### src/rtl/reg_serializer.sv
// -----------------------------------------------------------------------------
// reg_serializer
//
// Parallel-to-serial transmitter. A word captured on `load` is sent as one
// frame: start bit (0), DATA_W data bits LSB first, then stop bit (1). Each bit
// is held on the line for CLK_DIV clock cycles. All outputs are registered.
//
// Parameters
//   CLK_DIV  clk cycles per serial bit period (2 .. 2^26-1)
//   DATA_W   width of the parallel data word
//
// Ports
//   clk       system clock, rising edge
//   clr       synchronous active-high reset; wins over load
//   load      transmit request, accepted only while ready
//   d         parallel word, captured when load is accepted
//   ready     high while idle and able to accept load
//   sout      serial line, idles high
//   bit_tick  one-cycle strobe on the last cycle of every bit period
//   done      one-cycle pulse on the first idle cycle after a frame
// -----------------------------------------------------------------------------
module reg_serializer #(
    parameter int CLK_DIV = 50000000,
    parameter int DATA_W  = 4
) (
    input  logic              clk,
    input  logic              clr,
    input  logic              load,
    input  logic [DATA_W-1:0] d,
    output logic              ready,
    output logic              sout,
    output logic              bit_tick,
    output logic              done
);

    localparam int IDX_W = (DATA_W > 1) ? $clog2(DATA_W) : 1;
    localparam logic [25:0]      DIV_LAST = 26'(CLK_DIV - 1);
    localparam logic [IDX_W-1:0] IDX_LAST = IDX_W'(DATA_W - 1);

    typedef enum logic [1:0] {
        IDLE,
        START,
        DATA,
        STOP
    } state_t;

    state_t            state, state_next;
    logic [25:0]       div, div_next;
    logic [IDX_W-1:0]  idx, idx_next;
    logic [DATA_W-1:0] shreg, shreg_next;
    logic              wrap;
    logic              sout_next;
    logic              bit_tick_next;
    logic              done_next;

    always_comb begin
        state_next = state;
        div_next   = div;
        idx_next   = idx;
        shreg_next = shreg;
        wrap       = (div == DIV_LAST);

        case (state)
            IDLE: begin
                div_next = '0;
                idx_next = '0;
                if (load) begin
                    shreg_next = d;
                    state_next = START;
                end
            end
            START: begin
                div_next = wrap ? 26'd0 : div + 26'd1;
                if (wrap) begin
                    state_next = DATA;
                end
            end
            DATA: begin
                div_next = wrap ? 26'd0 : div + 26'd1;
                if (wrap) begin
                    shreg_next = shreg >> 1;
                    idx_next   = idx + 1'b1;
                    if (idx == IDX_LAST) begin
                        state_next = STOP;
                    end
                end
            end
            STOP: begin
                div_next = wrap ? 26'd0 : div + 26'd1;
                if (wrap) begin
                    state_next = IDLE;
                end
            end
            default: begin
                state_next = IDLE;
            end
        endcase

        // Outputs are derived from the next state so that, once registered,
        // they line up with the state they describe (no extra cycle of lag).
        case (state_next)
            START:   sout_next = 1'b0;
            DATA:    sout_next = shreg_next[0];
            default: sout_next = 1'b1;
        endcase
        bit_tick_next = (state_next != IDLE) && (div_next == DIV_LAST);
        done_next     = (state == STOP) && (state_next == IDLE);
    end

    always_ff @(posedge clk) begin
        if (clr) begin
            state    <= IDLE;
            div      <= '0;
            idx      <= '0;
            shreg    <= '0;
            sout     <= 1'b1;
            ready    <= 1'b1;
            bit_tick <= 1'b0;
            done     <= 1'b0;
        end else begin
            state    <= state_next;
            div      <= div_next;
            idx      <= idx_next;
            shreg    <= shreg_next;
            sout     <= sout_next;
            ready    <= (state_next == IDLE);
            bit_tick <= bit_tick_next;
            done     <= done_next;
        end
    end

endmodule

### config.mk
export PLATFORM = asap7
export DESIGN_NAME = reg_serializer
export DESIGN_NICKNAME = d
export VERILOG_FILES = /design/src/rtl/reg_serializer.sv
export SDC_FILE = /design/constraint.sdc
export NUM_CORES = 1
export LEC_CHECK = 0
export CAP_MARGIN = 5
export CELL_PAD_IN_SITES_DETAIL_PLACEMENT = 1
export CELL_PAD_IN_SITES_GLOBAL_PLACEMENT = 2
export CORE_MARGIN = 0.5
export CORE_UTILIZATION = 35
export CORNER = BC
export DETAILED_ROUTE_END_ITERATION = 8
export DONT_BUFFER_PORTS = 1
export GPL_TIMING_DRIVEN = 0
export PLACE_DENSITY_LB_ADDON = 0.1
export SYNTH_ARGS = -nofsm -noshare
export SYNTH_HDL_FRONTEND = slang
export SYNTH_SLANG_ARGS = --single-unit
export TNS_END_PERCENT = 50
### constraint.sdc
# times in ps, capacitances in fF
create_clock -name clk -period 302 [get_ports clk]
set_clock_uncertainty 15 [all_clocks]
set_input_delay 60.4 -clock clk [delete_from_list [all_inputs] [get_ports clk]]
set_output_delay 60.4 -clock clk [all_outputs]
set_load 2 [all_outputs]
==> flow_summary.json, run 1 <==
{
  "status": "finished, final reports clean",
  "finalSetupViolCount": 0,
  "critPathArrivalTime_ps": 300,
  "power_frac_comb_pct": 5.5,
  "max_freq_mhz": 3540,
  "wirelength_um": 642,
  "first_global_vias": 2051,
  "cpPeakStageDelay_ps": 56,
  "diodes": 0,
  "synth_common_cells": "DFFHQNx1 (38), INVx1 (22), NAND2x1 (21)",
  "m2_length_um": 311,
  "postCtsResizedCells": 0,
  "clkPwrFrac_pct": 43.8,
  "required_ps": 319,
  "synthToLayoutAreaGrowth_pct": 10.2,
  "synth.area.top_cells": "DFFHQNx1 (36%), NAND2x1 (6.0%), AND3x1 (5.7%)",
  "multiInputGateArea_um2": 17.3,
  "ys_seq_elements": 38,
  "synth_area_um2": 30.6,
  "yosysSeqAreaShare_pct": 36.2,
  "drc_errors": 0,
  "core_area_um2": 85.3,
  "clk_latency_ps": 42,
  "synth_cell_type_count": 34,
  "cts_hold_buf": 0,
  "numCtsBuffers": 5,
  "swShare_pct": 22.2,
  "globalRoute.totalOverflow": 0,
  "synth_most_common_cell": "DFFHQNx1",
  "slew_violations": 0,
  "path_clk_slew_ps": 29,
  "fin_ws_ps": 19.3,
  "synth_compound_area_share_pct": 12.1,
  "hold_viol_final": 0,
  "rr_startpoint": "div[4]",
  "start_util_pct": 35.9,
  "drive_above_1_share_pct": 25.4,
  "hp-class": "in2reg",
  "synth_ff_type": "DFFHQNx1",
  "dp_slack_ps": 21.1,
  "grtUsageTotal_pct": 7.64,
  "floorplan.io_pins": 11,
  "die_y_um": 10.4,
  "rsz0062_at_grt": "false",
  "htree_levels": 2,
  "drtPass1Iterations": 4,
  "cts.sinks": 38,
  "crit_type": "reg2reg",
  "syn_nets": 247,
  "ys_async_sr_fraction_pct": 0,
  "grt_util_m4_pct": 1.79,
  "cts_tree": "built",
  "globalRoutem2Util_pct": 19.9,
  "busiest_layer": "M2",
  "root_buffer": "BUFx2",
  "post-synth-top-area-cell": "DFFHQNx1",
  "fin_crit_ps": 283,
  "fillers": 518,
  "synth_comb_area_leader": "simple AND/OR/NAND/NOR gates",
  "synth_xor_area_share_pct": 4.80,
  "nNetsFinal": 254,
  "dp_hpwl_um": 475,
  "post-cts-setup-buffers": 0,
  "p_sw_uw": 84.9,
  "slowest_stage": "DFFHQNx1",
  "yosysWarnings": 1,
  "power_uw": 381,
  "crit_path_start": "div[4]",
  "ant_nets": 0,
  "dr_wl_m3_um": 294,
  "vias": 2131,
  "m3_usage_pct": 13.9,
  "drt_iter0_drc": 50,
  "fin_area_um2": 33.8,
  "startpoint_type": "flop",
  "p_seq_share_pct": 50.6,
  "grt_pass1_wl_um": 1030,
  "leakage_uw": 0.0215,
  "place_area_um2": 32.6,
  "die_x_um": 10.4,
  "wl_m4_um": 26,
  "maxCapViolCount": 0,
  "setup_tns_ps": 0,
  "synth_fa_ha_area_share_pct": 0,
  "port_buffers": 0,
  "synthesis.instances": 240,
  "max-vdd-ir-drop_mv": 3.11,
  "path_cells": "OR4x1 > BUFx6f > OR3x2 > BUFx6f > OR3x1 > XOR2x2 > AND5x1 > AND4x2",
  "cp_top_family": "simple AND/OR/NAND/NOR gates",
  "critPathCaptureType": "flop",
  "avgSynthCellArea_um2": 0.128,
  "seq_area_um2": 11.1,
  "pwr_density_cell_nw_per_um2": 11300,
  "wl_per_cell_um": 2.03,
  "worstHoldStart": "d[2]",
  "cts_buffer_depth": 2,
  "path_buf_inv": 2,
  "worst-path-max-fanout": 10,
  "worst_slew_pin_slew_ps": 69.0,
  "finalCritPeriodShare_pct": 93.6,
  "relSlewSlack_pct": 78.4,
  "crit_top_cell": "BUFx6f",
  "viasPerCell": 6.74,
  "yosysTopAreaCellShare_pct": 36.2,
  "grt_max_degree": 13,
  "synth-simple-area-share_pct": 39.7,
  "row_count": 34,
  "gp_congestion": 0.535,
  "die_area_um2": 107,
  "p_int_uw": 297
}
-- stage by stage --
step / util, % / instances / hold WS, ps
6_report: 39.6 / 316 / 3.05
5_1_grt: 39.6 / 316 / 1.66
4_1_cts: 39.6 / 316 / 2.09
3_5_place_dp: 38.3 / 308 / 29.9
3_3_place_gp: 38.3 / 308 / 29.5
2_1_floorplan: - / 240 / 27.5
-- metal layers --
metal | vias up | part of all wire [%]
M4 | 11 | 4.0
M6 | 0 | 0
M7 | - | 0
M2 | 1200 | 48
M1 | 855 | -
M5 | 0 | 1.6
M3 | 65 | 46
-- power groups by stage --
stage	Clock [uW]	Combinational, uW	Sequential [uW]
2_1_floorplan	0	18.8	200
3_3_place_gp	0	21.3	201
3_5_place_dp	0	21.3	201
4_1_cts	169	21.4	193
5_1_grt	173	22.4	193
6_report	167	21.2	193
-- layout by cell type, fill, tap and decap left out, types with 6 or more instances in the layout --
| master | n |
|---|---|
| OR3x1 | 18 |
| DFFHQNx1 | 38 |
| NOR2x1 | 10 |
| NAND2x1 | 21 |
| AND4x1 | 7 |
| AND3x1 | 20 |
| BUFx2 | 10 |
| AOI21x1 | 8 |
| AND2x2 | 11 |
| AO21x1 | 7 |
| OA21x2 | 6 |
| OR4x1 | 11 |
| INVx1 | 22 |
-- final timing paths --
path | slack [ps] | cells past startpoint | endpoint
max | 19 | 8 | bit_tick
min | 3 | 2 | shreg[2]
max reg2reg | 19 | 8 | bit_tick
min reg2reg | 31 | 2 | shreg[3]
-- final cells by class --
type	instances	area share [%]
Multi-Input combinational cell	168	51.3
Sequential cell	38	32.8
Tap cell	68	5.87
Buffer	12	3.75
Clock buffer	8	3.41
Inverter	22	2.85
-- state kept, by name, summed over array words and instances, names as in the netlist --
signal	count
bit_tick	1
div	26
done	1
idx	2
ready	1
shreg	4
sout	1
state	2
-- kinds of logic after synthesis --
group / count (synthesis)
compound gates: 32
xor+xnor: 9
buf+inv: 34
flops: 38
simple gates: 127
Note: power is estimated with default switching activity, not from simulation.
==> run 2, diff against run 1 <==
--- a/config.mk
+++ b/config.mk
@@ -15,6 +15,7 @@
 export DONT_BUFFER_PORTS = 1
 export GPL_TIMING_DRIVEN = 0
 export PLACE_DENSITY_LB_ADDON = 0.1
+export RECOVER_POWER = 100
 export SYNTH_ARGS = -nofsm -noshare
 export SYNTH_HDL_FRONTEND = slang
 export SYNTH_SLANG_ARGS = --single-unit
==> constraint.sdc (replaced) <==
# times in ps, capacitances in fF
create_clock -name clk -period 334 [get_ports clk]
set_clock_uncertainty 15 [all_clocks]
set_input_delay 66.8 -clock clk [delete_from_list [all_inputs] [get_ports clk]]
set_output_delay 66.8 -clock clk [all_outputs]
set_load 2 [all_outputs]
==> flow_summary.json, run 2 (synthesis gave the netlist of run 1 again) <==
{
  "leakage_uw": 0.0209,
  "slew_violations": 0,
  "grt_max_degree": 13,
  "cp_top_family": "simple AND/OR/NAND/NOR gates",
  "path_clk_slew_ps": 29,
  "largest_reg_flops": 26,
  "fin_crit_ps": 295,
  "htree_levels": 2,
  "path_cells": "OR4x1 > BUFx2 > OR3x2 > BUFx2 > OR3x1 > XOR2x2 > AND5x1 > AND4x2",
  "row_count": 34,
  "numCtsBuffers": 5,
  "pwr_density_cell_nw_per_um2": 10300,
  "dp_hpwl_um": 475,
  "rr_startpoint": "div[4]",
  "layout_common_cells": "DFFHQNx1 (38), INVx1 (22), NAND2x1 (21)",
  "root_buffer": "BUFx2",
  "die_x_um": 10.4,
  "cpPeakStageDelay_ps": 56,
  "core_area_um2": 85.3,
  "grtUsageTotal_pct": 7.64,
  "die_y_um": 10.4,
  "required_ps": 351,
  "drc_errors": 0,
  "cp.depth": 8,
  "startpoint_type": "flop",
  "cts_hold_buf": 0,
  "grt_pass1_wl_um": 1030,
  "crit_top_cell": "BUFx2",
  "top_regs": "div x26, shreg x4",
  "cts_tree": "built",
  "cts_buffer_depth": 2,
  "top_register": "div",
  "hold_viol_final": 0,
  "wirelength_um": 639,
  "crit_type": "reg2reg",
  "cts.sinks": 38,
  "power_uw": 345,
  "postCtsResizedCells": 0,
  "drive_above_1_share_pct": 25.4,
  "port_buffers": 0,
  "worst_slew_pin_slew_ps": 69.6,
  "clk_latency_ps": 41,
  "die_area_um2": 107,
  "synthToLayoutAreaGrowth_pct": 9.52,
  "slowest_stage": "DFFHQNx1",
  "drt_iter0_drc": 45,
  "gp_congestion": 0.535,
  "nNetsFinal": 254,
  "rsz0062_at_grt": "false",
  "final_common_cell": "DFFHQNx1",
  "worst-path-max-fanout": 10,
  "relSlewSlack_pct": 78.3,
  "cp-endpoint": "bit_tick",
  "reg2reg_slack_ps": 39,
  "critPathArrivalTime_ps": 312,
  "hp-class": "in2reg",
  "max-vdd-ir-drop_mv": 2.82,
  "wl_per_cell_um": 2.02,
  "drtPass1Iterations": 3,
  "path_buf_inv": 2,
  "start_util_pct": 35.9,
  "vias": 2127,
  "maxCapViolCount": 0,
  "first_global_vias": 2051,
  "globalRoute.totalOverflow": 0,
  "diodes": 0,
  "critPathCaptureType": "flop",
  "status": "finished, final reports clean",
  "crit_path_start": "div[4]",
  "finalSetupViolCount": 0,
  "ant_nets": 0,
  "reg2reg_depth": 8,
  "max_freq_mhz": 3390,
  "rr_endpoint": "bit_tick",
  "setup_tns_ps": 0,
  "fillers": 519,
  "post-cts-setup-buffers": 0,
  "viasPerCell": 6.73,
  "floorplan.io_pins": 11,
  "finalCritPeriodShare_pct": 88.3
}
run 2: where the power goes:
part	total (uW)	internal, uW	leakage, uW	switching [uW]
clock	151	87.5	0.000989	63.7
combinational	18.9	7.58	0.0137	11.3
sequential	175	173	0.00621	1.68
run 2: cell type report:
cell class	instances	area [um^2]	area share [%]
Sequential cell	38	11.1	33.0
Clock buffer	8	1.15	3.43
Buffer	12	1.11	3.30
Tap cell	68	1.98	5.91
Multi-Input combinational cell	168	17.3	51.5
Inverter	22	0.962	2.87
run 2: how the worst min path moves through the flow:
| stage | from | endpoint | slack (ps) | cells past startpoint |
|---|---|---|---|---|
| 2_1_floorplan | shreg[1] | shreg[1] | 28 | 2 |
| 4_1_cts | d[2] | shreg[2] | 8 | 2 |
| 3_3_place_gp | shreg[3] | shreg[3] | 30 | 2 |
| 3_5_place_dp | shreg[3] | shreg[3] | 30 | 2 |
| 5_1_grt | d[2] | shreg[2] | 8 | 2 |
| 6_report | d[2] | shreg[2] | 10 | 2 |
run 2: through the flow:
| step | util (%) | cell area (um^2) | hold slack [ps] | cells | setup slack (ps) |
|---|---|---|---|---|---|
| finish | 39.4 | 33.6 | 9.96 | 316 | 39.2 |
| CTS | 39.6 | 33.8 | 8.49 | 316 | 52.0 |
| global placement | 38.3 | 32.6 | 29.5 | 308 | 52.3 |
| detailed placement | 38.3 | 32.6 | 29.9 | 308 | 53.1 |
| global route | 39.4 | 33.6 | 8.06 | 316 | 31.1 |
| floorplan | - | 30.6 | 27.5 | 240 | 69.0 |
run 2: metal layers:
layer | global-route usage, % | wire [um]
M3 | 13.9 | 288
M5 | 1.78 | 10
M4 | 1.79 | 22
M2 | 19.9 | 318
M6 | 0 | 0
M7 | 0 | 0
==> run 3, diff against run 2 <==
--- a/config.mk
+++ b/config.mk
@@ -8,6 +8,7 @@
 export CAP_MARGIN = 5
 export CELL_PAD_IN_SITES_DETAIL_PLACEMENT = 1
 export CELL_PAD_IN_SITES_GLOBAL_PLACEMENT = 2
+export CORE_ASPECT_RATIO = 0.7
 export CORE_MARGIN = 0.5
 export CORE_UTILIZATION = 35
 export CORNER = BC
==> flow_summary.json, run 3 (synthesis gave the netlist of run 1 again) <==
{
  "leakage_uw": 0.0206,
  "grtUsageTotal_pct": 7.72,
  "first_global_vias": 1980,
  "numCtsBuffers": 5,
  "path_clk_slew_ps": 17,
  "dp_slack_ps": 54.6,
  "die_area_um2": 108,
  "root_buffer": "BUFx4",
  "port_buffers": 0,
  "finalHoldWorstSlack_ps": 9.33,
  "synthToLayoutAreaGrowth_pct": 7.61,
  "critPathArrivalTime_ps": 309,
  "htree_levels": 2,
  "startpoint_type": "flop",
  "slew_violations": 0,
  "postLayoutCoreUtil_pct": 39.2,
  "critPathCaptureType": "flop",
  "top_regs": "div x26, shreg x4",
  "drtPass1Iterations": 3,
  "fin_area_um2": 33.0,
  "grt_max_degree": 12,
  "wirelength_um": 629,
  "rsz0062_at_grt": "false",
  "max-vdd-ir-drop_mv": 3.57,
  "wl_per_cell_um": 2.07,
  "drt_iter0_drc": 29,
  "core_area_um2": 84.1,
  "busiest_layer": "M2",
  "status": "finished, final reports clean",
  "finalCritPeriodShare_pct": 86.7,
  "floorplan.io_pins": 11,
  "max_freq_mhz": 3460,
  "setup_tns_ps": 0,
  "fillers": 512,
  "vias": 2112,
  "cts_hold_buf": 0,
  "nNetsFinal": 254,
  "grt_util_m4_pct": 2.37,
  "row_count": 28,
  "maxCapViolCount": 0,
  "die_y_um": 8.83,
  "largest_reg_flops": 26,
  "die_x_um": 12.2,
  "reg2reg_slack_ps": 45,
  "viasPerCell": 6.95,
  "post-cts-setup-buffers": 0,
  "grt_pass1_wl_um": 1010,
  "ant_nets": 0,
  "clk_latency_ps": 42,
  "postCtsResizedCells": 0,
  "m3_usage_pct": 12.9,
  "globalRoute.totalOverflow": 0,
  "crit_type": "reg2reg",
  "fin_crit_ps": 289,
  "diodes": 0,
  "worst-path-max-fanout": 10,
  "relSlewSlack_pct": 80.6,
  "final_common_cell": "DFFHQNx1",
  "cts_tree": "built",
  "pwr_density_cell_nw_per_um2": 9670,
  "top_register": "div",
  "place_area_um2": 32.3,
  "hold_viol_final": 0,
  "fin_ws_ps": 44.6,
  "worst_slew_pin_slew_ps": 62.2,
  "drc_errors": 0,
  "drive_above_1_share_pct": 25.0,
  "finalSetupViolCount": 0,
  "cts.sinks": 38,
  "hp-class": "in2reg",
  "layout_common_cells": "DFFHQNx1 (38), INVx1 (22), NAND2x1 (21)",
  "dp_hpwl_um": 484,
  "start_util_pct": 36.4,
  "cts_buffer_depth": 2,
  "required_ps": 354,
  "globalRoutem2Util_pct": 20.8,
  "gp_congestion": 0.516
}
[run 3: critical path, cell delays in order (launching register included)]
cell and delay [ps]:
DFFHQNx1 53, OR4x1 30, BUFx2 22, OR3x1 29
BUFx2 27, OR3x1 25, XOR2x2 26, AND5x1 27
AND4x2 25
[run 3: through the flow]
stage,instances,total power [uW]
6_report,304,319
5_1_grt,304,328
4_1_cts,304,323
3_5_place_dp,296,201
3_3_place_gp,296,201
2_1_floorplan,240,198
[run 3: final timing paths]
path	startpoint	endpoint	cells past startpoint
min	d[1]	shreg[1]	2
max reg2reg	div[4]	bit_tick	8
min reg2reg	shreg[1]	shreg[1]	2
max	div[4]	bit_tick	8
[run 3: area by class of cell]
| class | instances | area (um^2) | area share (%) |
|---|---|---|---|
| inverter | 22 | 0.962 | 2.92 |
| tap | 56 | 1.63 | 4.95 |
| sequential | 38 | 11.1 | 33.6 |
| clock buffer | 8 | 0.933 | 2.83 |
| multi-input combinational | 168 | 17.3 | 52.3 |
| buffer | 12 | 1.11 | 3.36 |
[run 3: metal layers]
metal / part of all wire (%) / up-vias / wire [um]
M2: 51 / 1181 / 323
M3: 42 / 61 / 262
M7: 0 / - / 0
M4: 5.2 / 15 / 33
M6: 0 / 0 / 0
M5: 1.6 / 0 / 10
M1: - / 855 / -
[run 3: power breakdown]
group | leakage, uW | internal (uW) | total (uW) | switching, uW
Clock | 0.000739 | 67.0 | 125 | 58.2
Combinational | 0.0137 | 7.58 | 18.8 | 11.2
Sequential | 0.00621 | 173 | 175 | 1.70
Total | 0.0206 | 248 | 319 | 71.1
